===== src/rtl/sync_fifo_param.sv =====
// Parametrised single-clock FIFO with occupancy count, threshold flags,
// overflow/underflow pulses and optional first-word-fall-through read port.
module sync_fifo_param #(
    parameter int DATA_W   = 8,
    parameter int DEPTH    = 16,
    parameter int AF_LEVEL = DEPTH - 2,
    parameter int AE_LEVEL = 2,
    parameter bit FWFT     = 1'b0
) (
    input  logic                       clk,
    input  logic                       rst,
    input  logic                       w_en,
    input  logic [DATA_W-1:0]          data_in,
    input  logic                       r_en,
    output logic [DATA_W-1:0]          data_out,
    output logic                       full,
    output logic                       empty,
    output logic                       almost_full,
    output logic                       almost_empty,
    output logic [$clog2(DEPTH):0]     count,
    output logic                       overflow,
    output logic                       underflow
);

    localparam int AW = $clog2(DEPTH);
    localparam int CW = AW + 1;
    localparam logic [CW-1:0] DEPTH_C = CW'(DEPTH);
    localparam logic [CW-1:0] AF_C    = CW'(AF_LEVEL);
    localparam logic [CW-1:0] AE_C    = CW'(AE_LEVEL);

    logic [DATA_W-1:0] mem [DEPTH];
    logic [AW-1:0]     wr_ptr;
    logic [AW-1:0]     rd_ptr;
    logic [CW-1:0]     cnt;
    logic              wr_acc;
    logic              rd_acc;

    assign empty        = (cnt == '0);
    assign full         = (cnt == DEPTH_C);
    assign almost_full  = (cnt >= AF_C);
    assign almost_empty = (cnt <= AE_C);
    assign count        = cnt;

    // A pop at full frees the slot the concurrent push lands in.
    assign rd_acc = r_en && !empty;
    assign wr_acc = w_en && (!full || rd_acc);

    always_ff @(posedge clk) begin
        if (wr_acc) begin
            mem[wr_ptr] <= data_in;
        end
    end

    always_ff @(posedge clk) begin
        if (rst) begin
            wr_ptr    <= '0;
            rd_ptr    <= '0;
            cnt       <= '0;
            overflow  <= 1'b0;
            underflow <= 1'b0;
        end else begin
            if (wr_acc) begin
                wr_ptr <= wr_ptr + 1'b1;
            end
            if (rd_acc) begin
                rd_ptr <= rd_ptr + 1'b1;
            end
            unique case ({wr_acc, rd_acc})
                2'b10:   cnt <= cnt + 1'b1;
                2'b01:   cnt <= cnt - 1'b1;
                default: cnt <= cnt;
            endcase
            overflow  <= w_en && !wr_acc;
            underflow <= r_en && !rd_acc;
        end
    end

    generate
        if (FWFT) begin : g_fwft
            assign data_out = mem[rd_ptr];
        end else begin : g_std
            logic [DATA_W-1:0] rd_q;
            always_ff @(posedge clk) begin
                if (rst) begin
                    rd_q <= '0;
                end else if (rd_acc) begin
                    rd_q <= mem[rd_ptr];
                end
            end
            assign data_out = rd_q;
        end
    endgenerate

endmodule


===== config.mk =====
export PLATFORM = asap7
export DESIGN_NAME = sync_fifo_param
export DESIGN_NICKNAME = d
export VERILOG_FILES = /design/src/rtl/sync_fifo_param.sv
export SDC_FILE = /design/constraint.sdc
export NUM_CORES = 1
export LEC_CHECK = 0
export BUFFER_PORTS_ARGS = -buffer_cell BUFx3_ASAP7_75t_R
export CORE_MARGIN = 2
export CORE_UTILIZATION = 45
export CORNER = WC
export DETAILED_ROUTE_END_ITERATION = 10
export REMOVE_ABC_BUFFERS = 1
export SLEW_MARGIN = 20
export SYNTH_ARGS = -nofsm -noshare
export SYNTH_HDL_FRONTEND = slang
export SYNTH_SLANG_ARGS = --single-unit

===== constraint.sdc =====
# times in ps, capacitances in fF
create_clock -name clk -period 1610 [get_ports clk]
set_clock_uncertainty 5 [all_clocks]
set_input_delay 241.5 -clock clk [delete_from_list [all_inputs] [get_ports clk]]
set_output_delay 241.5 -clock clk [all_outputs]
set_load 5 [all_outputs]

[Yosys cells after proc, flatten, opt, wreduce, memory -nomap -nowiden]
Memory sizes are Yosys's and may differ from the RTL's. A register that Yosys moved wholly into a read port is not among the register bits.
Index checks and enable logic that the tools add are counted.
Cells by class
  add/sub/neg operators: 4
  magnitude comparators: 2
  multiplexer cells: 3
  reduce and logical (&&, ||, !) cells: 11
  equal/unequal tests: 3
Operators by type and width (count)
  5-bit one-hot mux with 2 select lines: 1
  4-bit by 1-bit adder with 4-bit output, second input constant: 2
  5-bit by 1-bit adder with 5-bit output, second input constant: 1
  5-bit == test, second input constant: 1
  5-bit by 4-bit >= comparator with 1-bit output, second input constant: 1
  5-bit by 2-bit less-or-equal comparator with 1-bit output, second input constant: 1
  5-bit logical NOT: 1
  5-bit by 1-bit subtractor with 5-bit output, second input constant: 1
  1-bit logical AND: 4
  1-bit logical NOT: 4
  2-bit by 1-bit == test with 1-bit output, second input constant: 1
  2-bit == test, second input constant: 1
  1-bit 2-to-1 mux: 2
  2-bit nonzero test: 1
  1-bit logical OR: 1
Storage, ports and cells
  RAM bits: 128
  word-level logic and storage cells: 29
  register bits after elaboration: 15
  memories: 1
  output and inout port bits: 19
  input bits: 12
Memory list
  mem: depth 16, width 8, read ports 1, clocked after memory_dff 1, write ports 1, line 31  | logic [DATA_W-1:0] mem [DEPTH];

[Depth between registers and ports, before layout]
Gate-level depths: netlist of the first run.
  depth in word-level cells: 7
  mapped depth: 12
  gate-level depth less buffers: 11

[Worst setup path before layout of the first run]
Ideal clock, no wire load.
  kind: input to register
  from: in r_en
  to: reg cnt[3] (netlist: count[3])
  path slack: 947.0 ps
  arrival: 629.8 ps
  stages: 11
  setup time: 28.2 ps
  required time: 1576.8 ps
  buffers on the path: 0
  cell sequence: INVx1 OR3x2 INVx3 FAx1 INVx1 FAx1 INVx1 OA21x2 AO32x1 XNOR2x2 AND2x2
On the way
  longest elaborated chain between the ends: 5
  elaborated cells between the ends (all ways): 7
  classes of those cells: eq/ne (2); mux (1); reduce/logical (4)
Ends and longest elaborated chain
  start, declared: line 14  | input logic r_en,
  1-bit logical AND (*): line 45  | assign rd_acc = r_en && !empty;
  1-bit logical OR: line 46  | assign wr_acc = w_en && (!full || rd_acc);
  1-bit logical AND: line 46
  2-bit by 1-bit == test with 1-bit output or 2-bit == test (tied branches): line 68  | unique case ({wr_acc, rd_acc})
  5-bit one-hot mux with 2 select lines or 2-bit nonzero test (tied branches)
  end signal, assigned: line 69  | 2'b10: cnt <= cnt + 1'b1;
  end signal, assigned: line 70  | 2'b01: cnt <= cnt - 1'b1;
  end signal, assigned: line 71  | default: cnt <= cnt;
  end, declared: line 34  | logic [CW-1:0] cnt;
Mark *: on every way between the ends. The rest lies on a longest branch, timed or not.
A chain may end at the register's enable or synchronous reset.

[Worst setup path after layout of the first run]
  from: reg cnt[3] (netlist: count[3])
  to: out full
On the way
  longest elaborated chain between the ends: 1
Ends and longest elaborated chain
  5-bit == test: line 39  | assign full = (cnt == DEPTH_C);
  end, declared: line 16  | output logic full,
No other way between the ends.

==> results of run 1 <==
[cells by family after synthesis]
family / synth area share, %
flops: 40.6
compound gates: 24.5
buf+inv: 11.0
simple gates: 22.6
fa+ha+maj: 0.377
xor+xnor: 0.888
[final timing paths]
check | to | slack [ps] | cells after the start
worst min register to register | mem[9][0]$_DFFE_PP_ | 71 | 1
worst min-delay path | mem[9][0]$_DFFE_PP_ | 71 | 1
worst max register to register | data_out[2]$_SDFFE_PP0P_ | 975 | 8
worst max-delay path | full | 967 | 3
[worst max-delay path: cells and delay by family, from the launching register on]
family / cells / cell delay [ps]
AND/OR/NAND/NOR: 2 / 117
buffers and inverters: 1 / 34
flip-flops: 1 / 119
[through the flow]
stage	std cells	hold slack [ps]	utilization, %	worst slack (ps)	total power [mW]
2_1_floorplan	729	69.1	-	615	0.227
3_3_place_gp	876	71.3	45.2	902	0.245
3_5_place_dp	878	71.7	45.4	897	0.246
4_1_cts	910	71.9	47.9	964	0.333
5_1_grt	924	74.7	48.7	953	0.345
6_report	924	71.2	48.7	967	0.335
[power by group]
part / total [mW] / internal (mW) / leakage, nW / switching, mW
clock network: 0.0890 / 0.0529 / 117 / 0.0359
registers: 0.133 / 0.117 / 485 / 0.0159
logic: 0.113 / 0.0587 / 758 / 0.0533
total: 0.335 / 0.228 / 1360 / 0.105
[registers in the layout (all words and copies together) (netlist names)]
| register | count |
|---|---|
| count | 5 |
| rd_ptr | 4 |
| underflow | 1 |
| data_out | 8 |
| wr_ptr | 4 |
| mem | 128 |
| overflow | 1 |
[area by class of cell]
type                    count  area share, %
well taps                 112           2.87
flip-flops and latches    151           38.7
inverters                  65           2.55
repair buffers             51           4.49
multi-input cells         513           46.1
clock buffers              22           4.28
clock inverters            10           1.00
[layer usage]
layer	global-route usage [%]	vias up
M1	-	2673
M6	0	0
M4	1.60	37
M7	0	-
M3	13.0	286
M2	15.0	3738
M5	1.41	0
[cells in the final DEF, fill, tap and decap left out, types with 2 or more instances in the layout]
cell type and instances:
BUFx6f 4, INVx3 6, BUFx2 5, AND4x1 2
OA211x2 43, BUFx3 35, OR3x1 29, OR2x2 2
OA21x2 110, OAI21x1 26, AND3x1 10, AO21x1 31
NAND2x1 167, NOR2x1 2, FAx1 2, BUFx4f 7
OR4x1 12, AOI221x1 14, INVx2 2, INVx1 62
BUFx24 3, XNOR2x2 6, INVx6 3, DFFHQNx1 150
AND2x2 37, AO221x1 7, AND5x2 2, AOI21x1 2
BUFx10 17
==> results.ini, run 1 <==
[status]
status=finished clean

[setup_path]
critical-path-slowest-cell=DFFHQNx1
crit_required_ps=1364
cp-startpoint=count[3]$_SDFFE_PP0P_
critPathMaxStageDelay_ps=119
rr_startpoint=rd_ptr[0]$_SDFFE_PP0P_
path_class=register to output port
worstPathArrival_ps=397
start_kind=register
crit_chain=AND4x2 -> AND2x2 -> BUFx3
crit_fanout=8
cp-end-kind=output port

[clock_tree]
cts_inserted_buffers=17
cts.clk_slew.worst_paths_ps=24
cts_max_path_buffers=2
cts_hold_buf=0
post_cts_resized=0
htree_levels=4
clkSinkCount=151
ctsRootBufferMaster=BUFx4
cts_tree=done
clk_latency_ps=124
post-cts-setup-buffer-count=0

[route]
wl_m4_um=131
wl_per_cell_um=2.23
viasPerCell=7.29
wirelength_m2_um=872
totalWireLength_mm=2.06
routed.top_layer=M5
drt_iter0_drc=167
drtAntennaViolNets=0
dr_wl_m3_mm=1.01
remaining_drc_errors=0
vias=6734
drt_pass1_iterations=4

[timing]
post-route-min-period_ps=643
rsz0062_at_grt=no
tightest_slew_ps=241
final.period_utilization_pct=39.9
slew_viol_final=0
setup_viol=0
hold_viol=0
relSlewSlack_pct=24.6
fin_tns_setup_ps=0
fmax_mhz=1560

[synth]
syn_area_um2=108
ys_async_sr_fraction_pct=0
ys_seq_elements=151
postSynthCellCount=813
yosys_warnings=1
synth_top_cell_area_share_pct=40.6
yosysTopAreaCell=DFFHQNx1
synthTopCellsByArea=DFFHQNx1 41%, NAND2x1 13%, OA21x2 10%, OA211x2 4.6%, AND2x2 3.0%
synth_ff_type=DFFHQNx1
ys_seq_area_share_pct=40.6
synth.avg_cell_area_um2=0.133
synth_common_cells=167 x NAND2x1, 151 x DFFHQNx1, 110 x OA21x2
yosysUniqueCellTypes=36
synth.most_common_cell=NAND2x1

[floorplan]
core_um2=234
die_area_um2=381
die_y_um=19.5
rows=56
start_util_pct=46.4
pin_count=31
die_x_um=19.5

[placed_design]
gp_congestion=0.580
post-dp-hpwl_mm=1.36
port_buffers=30
placed_area_um2=106

[final_layout]
syn2layout_area_growth_pct=4.94
multiInputGateArea_um2=52.4
n_antenna_cell=0
nets=813
design_area_um2=114
layout-drive-gt1-share_pct=36.2
nFillCells=1171
seqCellArea_um2=44.1

[grt]
grt_max_degree=60
grt_pass1_vias=5820
grt.total_usage_pct=6.42
grt_pass1_wl_mm=3.16
grt_overflow_total=0

[hold_path]
min_path_type=register to register
hp-start=mem[9][0]$_DFFE_PP_

[power]
total_leakage_power_nw=1360
ir_worst_vdd_v=0.00143
powerDensity_nw_per_um2=2940

[flow_run]
maxCapViolations=0

(Power assumes the default switching activity.)
==> inputs of run 2 (changes only) <==
- ABC_AREA: not set -> 1
- PLACE_DENSITY: not set -> 0.66
- clock period: 1610 -> 570 ps (I/O delays scaled with it)
==> run 2 against run 1 <==
Design area up 6.3%. Routed wire length increased by 3.7%. Area after synthesis up 3.5%. First-iteration DRC count is 19% higher. Die area up 2.8%. Largest power group unchanged. Highest routed layer unchanged.
==> results.ini, run 2 <==
[floorplan]
pin_count=31
die_y_um=19.8
rows=57
start_util_pct=46.4
die_area_um2=392
die_x_um=19.8
core_um2=242

[clock_tree]
clkSinkCount=151
htree_levels=4
cts_max_path_buffers=2
ctsRootBufferMaster=BUFx4
cts_inserted_buffers=17
clk_latency_ps=124
cts_tree=done
post-cts-setup-buffer-count=0
cts.clk_slew.worst_paths_ps=23

[power]
total_leakage_power_nw=1480
powerDensity_nw_per_um2=7470
ir_worst_vdd_v=0.00256

[setup_path]
r2r_setup_slack_ps=22
rr_endpoint=mem[5][1]$_DFFE_PP_
ff2ff_path_depth=7
rr_startpoint=count[2]$_SDFFE_PP0P_
cp-end-kind=register
path_class=register to register
crit_required_ps=665
worstPathArrival_ps=643
start_kind=register
crit_fanout=37

[synth]
postSynthCellCount=857
yosysUniqueCellTypes=27
syn_area_um2=112
ys_async_sr_fraction_pct=0
synth_ff_type=DFFHQNx1
yosys_warnings=1
synth.avg_cell_area_um2=0.131
ys_seq_elements=151
synthTopCellsByArea=DFFHQNx1 39%, NAND2x1 11%, OAI21x1 8.7%, AO21x1 8.3%, AOI21x1 4.8%
synth_top_cell_area_share_pct=39.2
synth_common_cells=151 x DFFHQNx1, 136 x NAND2x1, 106 x AO21x1
ys_seq_area_share_pct=39.2
yosysTopAreaCell=DFFHQNx1
synth.most_common_cell=DFFHQNx1

[final_layout]
final_cell_mix=150 x DFFHQNx1, 136 x NAND2x1, 106 x AO21x1
top_register=mem
nets=886
largest_reg_flops=128
syn2layout_area_growth_pct=7.73
n_antenna_cell=0
utilization_pct=50.0
final_common_cell=DFFHQNx1
layout-drive-gt1-share_pct=21.0

[route]
drt_pass1_iterations=4
vias=7124
viasPerCell=7.13
totalWireLength_mm=2.13
drt_iter0_drc=199
drtAntennaViolNets=0
remaining_drc_errors=0
wl_per_cell_um=2.13

[grt]
grt.total_usage_pct=6.73
grt_overflow_total=0
grt_pass1_vias=6576
grt_max_degree=38
grt_pass1_wl_mm=3.36

[timing]
final.period_utilization_pct=96.2
setup_viol=0
whs_ps=6.69
rsz0062_at_grt=no
slew_viol_final=0
fmax_mhz=1820
tightest_slew_ps=172
relSlewSlack_pct=46.1
post-route-min-period_ps=548
hold_viol=0

[placed_design]
post-dp-hpwl_mm=1.51
gp_congestion=0.571
port_buffers=30

[hold_path]
min_path_type=input pin to register
hp-start=rst
holdPathEnd=count[1]$_SDFFE_PP0P_
hold_depth=2

[flow_run]
maxCapViolations=0

[status]
status=finished clean

[run 2: metal layers]
metal / global-route usage [%] / up-vias / routed length [um]
M7: 0 / - / 0
M6: 0 / 0 / 0
M5: 1.96 / 0 / 63
M4: 1.37 / 57 / 132
M3: 13.2 / 266 / 1030
M2: 16.2 / 3941 / 911
M1: - / 2860 / -
[run 2: how the worst max path moves through the flow]
stage | startpoint | to | slack, ps | cells past startpoint
floorplan | rd_ptr[0]$_SDFFE_PP0P_ | data_out[5]$_SDFFE_PP0P_ | -402 | 7
global placement | count[2]$_SDFFE_PP0P_ | mem[7][7]$_DFFE_PP_ | 29 | 7
detailed placement | count[2]$_SDFFE_PP0P_ | mem[6][5]$_DFFE_PP_ | 25 | 7
CTS | count[2]$_SDFFE_PP0P_ | mem[6][5]$_DFFE_PP_ | 21 | 7
global route | count[2]$_SDFFE_PP0P_ | mem[6][5]$_DFFE_PP_ | 4 | 7
finish | count[2]$_SDFFE_PP0P_ | mem[5][1]$_DFFE_PP_ | 22 | 7
[run 2: layout make-up]
| class | instances | area, um^2 |
|---|---|---|
| flip-flops and latches | 151 | 44.1 |
| multi-input cells | 576 | 59.2 |
| fillers | 1272 | 121 |
| repair buffers | 53 | 4.72 |
| well taps | 114 | 3.32 |
| clock buffers | 26 | 5.74 |
| clock inverters | 6 | 0.496 |
| inverters | 73 | 3.32 |
[run 2: cell families after synthesis]
kind of cell	after synthesis	synth area share, %
AOI/OAI and AO/OA	296	28.1
xor gates and xnor gates	1	0.143
adders and majority gates	2	0.364
buffers and inverters	130	7.99
DFF	151	39.2
and+or+nand+nor	277	24.2
[run 2: timing repair]
| action | 4_1_cts | 5_1_grt |
|---|---|---|
| resized for setup | 0 | 1 |
| hold buffers | 2 | 0 |
| endpoints found under the hold margin | 2 | 0 |
| endpoints found under the setup margin | 0 | 24 |
[run 2: where the power goes]
part           switching (mW)  internal [mW]
Clock                  0.0972          0.171
Sequential             0.0249          0.323
Combinational           0.166          0.120
Total                   0.288          0.614
[run 2: stage by stage]
step	worst slack [ps]	instance area, um^2	power, mW	setup TNS [ps]	std cells
floorplan	-402	107	0.591	-14815	800
global placement	29.0	114	0.645	0	965
detailed placement	25.0	114	0.646	0	965
CTS	21.5	121	0.909	0	999
global route	4.11	121	0.932	0	999
finish	21.8	121	0.904	0	999
[run 2: worst max-delay path: stages (launching register included)]
cell	delay [ps]
DFFHQNx1	100
NAND2x2	45
NOR3x2	33
AOI21x1	60
BUFx4	104
INVx4	76
OR3x1	63
NAND2x1	17
==> inputs of run 3 (changes only) <==
- CORE_UTILIZATION: 45 -> 55
- PLACE_DENSITY: 0.66 -> 0.77
==> run 3 against run 2 <==
Sequential cell count unchanged. Clock-buffer cell count increased by 4. Non-clock buffer count decreased by 5. Power decreased by 1.9%. Fmax increased by 0.76%. Cell count decreased by 1.5%. Worst hold slack got worse by 2.2 ps. Critical path type unchanged. Highest routed layer unchanged.
==> results.ini, run 3 (synthesis results as in run 2) <==
[grt]
grt_overflow_total=0
grt.total_usage_pct=7.77
grt_pass1_wl_mm=3.38
grt_pass1_vias=6546
grt_max_degree=41

[timing]
post-route-min-period_ps=544
fmax_mhz=1840
whs_ps=4.50
hold_viol=0
relSlewSlack_pct=27.1
final.period_utilization_pct=95.5
tightest_slew_ps=233
slew_viol_final=0
rsz0062_at_grt=no
fin_ws_ps=25.9
setup_viol=0

[clock_tree]
cts_inserted_buffers=17
clkSinkCount=151
cts.clk_slew.worst_paths_ps=23
htree_levels=4
cts_max_path_buffers=2
clk_latency_ps=124
cts_tree=done
ctsRootBufferMaster=BUFx4
post-cts-setup-buffer-count=0

[final_layout]
nFillCells=1054
largest_reg_flops=128
layout-drive-gt1-share_pct=20.6
final_cell_mix=150 x DFFHQNx1, 136 x NAND2x1, 106 x AO21x1
seqCellArea_um2=44.1
top_register=mem
syn2layout_area_growth_pct=6.70
layoutNonFillerInstCount=984
final_common_cell=DFFHQNx1
multiInputGateArea_um2=59.2
n_antenna_cell=0
nets=881

[setup_path]
cp-startpoint=count[2]$_SDFFE_PP0P_
crit_end=mem[4][7]$_DFFE_PP_
r2r_setup_slack_ps=26
cp-end-kind=register
start_kind=register
ff2ff_path_depth=7
rr_startpoint=count[2]$_SDFFE_PP0P_
crit_fanout=37
crit_required_ps=666
worstPathArrival_ps=640
critPathMaxStageDelay_ps=104
rr_endpoint=mem[4][7]$_DFFE_PP_
path_class=register to register
critical-path-slowest-cell=BUFx4
crit_chain=NAND2x2 -> NOR3x2 -> AOI21x1 -> BUFx4 -> INVx4 -> OR3x1 -> NAND2x1

[floorplan]
pin_count=31
core_um2=199
die_area_um2=334
rows=52
die_x_um=18.3
start_util_pct=56.3
die_y_um=18.3

[power]
powerDensity_nw_per_um2=7400
total_power_mw=0.887
total_leakage_power_nw=1460
ir_worst_vdd_v=0.00216

[placed_design]
port_buffers=30
place_ws_ps=26.0
dp_cells=948
gp_congestion=0.538
post-dp-hpwl_mm=1.41

[route]
drt_iter0_drc=116
totalWireLength_mm=2.11
drt_pass1_iterations=4
vias=7215
wl_per_cell_um=2.14
remaining_drc_errors=0
drtAntennaViolNets=0
viasPerCell=7.33

[hold_path]
min_path_type=input pin to register
hold_depth=2

[status]
status=finished clean

[flow_run]
maxCapViolations=0

## run 3: cell count changes in the layout (fill, tap and decap cells not counted)
cell    previous run  this run
BUFx10            18        23
BUFx24             4         1
BUFx6f             4         2
INVx3              5         3
BUFx4f             0         4
BUFx3             34        32
INVx5              2         0
BUFx2             16        13
## run 3: power by group
| part | internal [mW] | leakage, nW | switching [mW] | total [mW] |
|---|---|---|---|---|
| Sequential | 0.323 | 473 | 0.0268 | 0.350 |
| Clock | 0.158 | 116 | 0.0921 | 0.250 |
| Combinational | 0.119 | 872 | 0.166 | 0.286 |
## run 3: repair_timing
action	4_1_cts	5_1_grt
endpoints found under the hold margin	2	0
endpoints found under the setup margin	0	3
gates resized for setup	0	1
hold buffers	2	0
## run 3: worst min-delay path by stage
stage,startpoint,end
detailed placement,mem[14][3]$_DFFE_PP_,mem[14][3]$_DFFE_PP_
global placement,mem[13][2]$_DFFE_PP_,mem[13][2]$_DFFE_PP_
CTS,rst,count[2]$_SDFFE_PP0P_
global route,r_en,underflow$_SDFF_PP0_
finish,rst,count[1]$_SDFFE_PP0P_
floorplan,mem[12][5]$_DFFE_PP_,mem[12][5]$_DFFE_PP_
## run 3: layer usage
| metal | up-vias | share of wire (%) | GRT usage [%] | routed length, um |
|---|---|---|---|---|
| M7 | - | 0 | 0 | 0 |
| M6 | 0 | 0 | 0 | 0 |
| M5 | 0 | 1.7 | 1.74 | 36 |
| M4 | 41 | 7.7 | 1.65 | 163 |
| M3 | 357 | 52 | 16.3 | 1090 |
| M2 | 3967 | 39 | 17.8 | 814 |
| M1 | 2850 | - | - | - |
## run 3: layout make-up
class                   count  share of cell area [%]
clock inverters             2                   0.122
flip-flops and latches    151                    36.8
clock buffers              30                    4.71
multi-input cells         576                    49.5
inverters                  73                    2.78
repair buffers             48                    3.60
well taps                 104                    2.53
## run 3: critical path, delay by kind of cell (launching register included)
kind	cells	cell delay (ps)
compound gates	1	61
simple gates	4	159
flops	1	100
buf+inv	2	178
## run 3: per-stage QoR
| step | area [um^2] | utilization [%] | TNS, ps |
|---|---|---|---|
| final | 120 | 60.1 | 0 |
| after global routing | 120 | 60.1 | 0 |
| after CTS | 119 | 59.9 | 0 |
| after detailed placement | 113 | 56.9 | 0 |
| after global placement | 113 | 56.9 | 0 |
| after floorplan | 107 | - | -14815 |
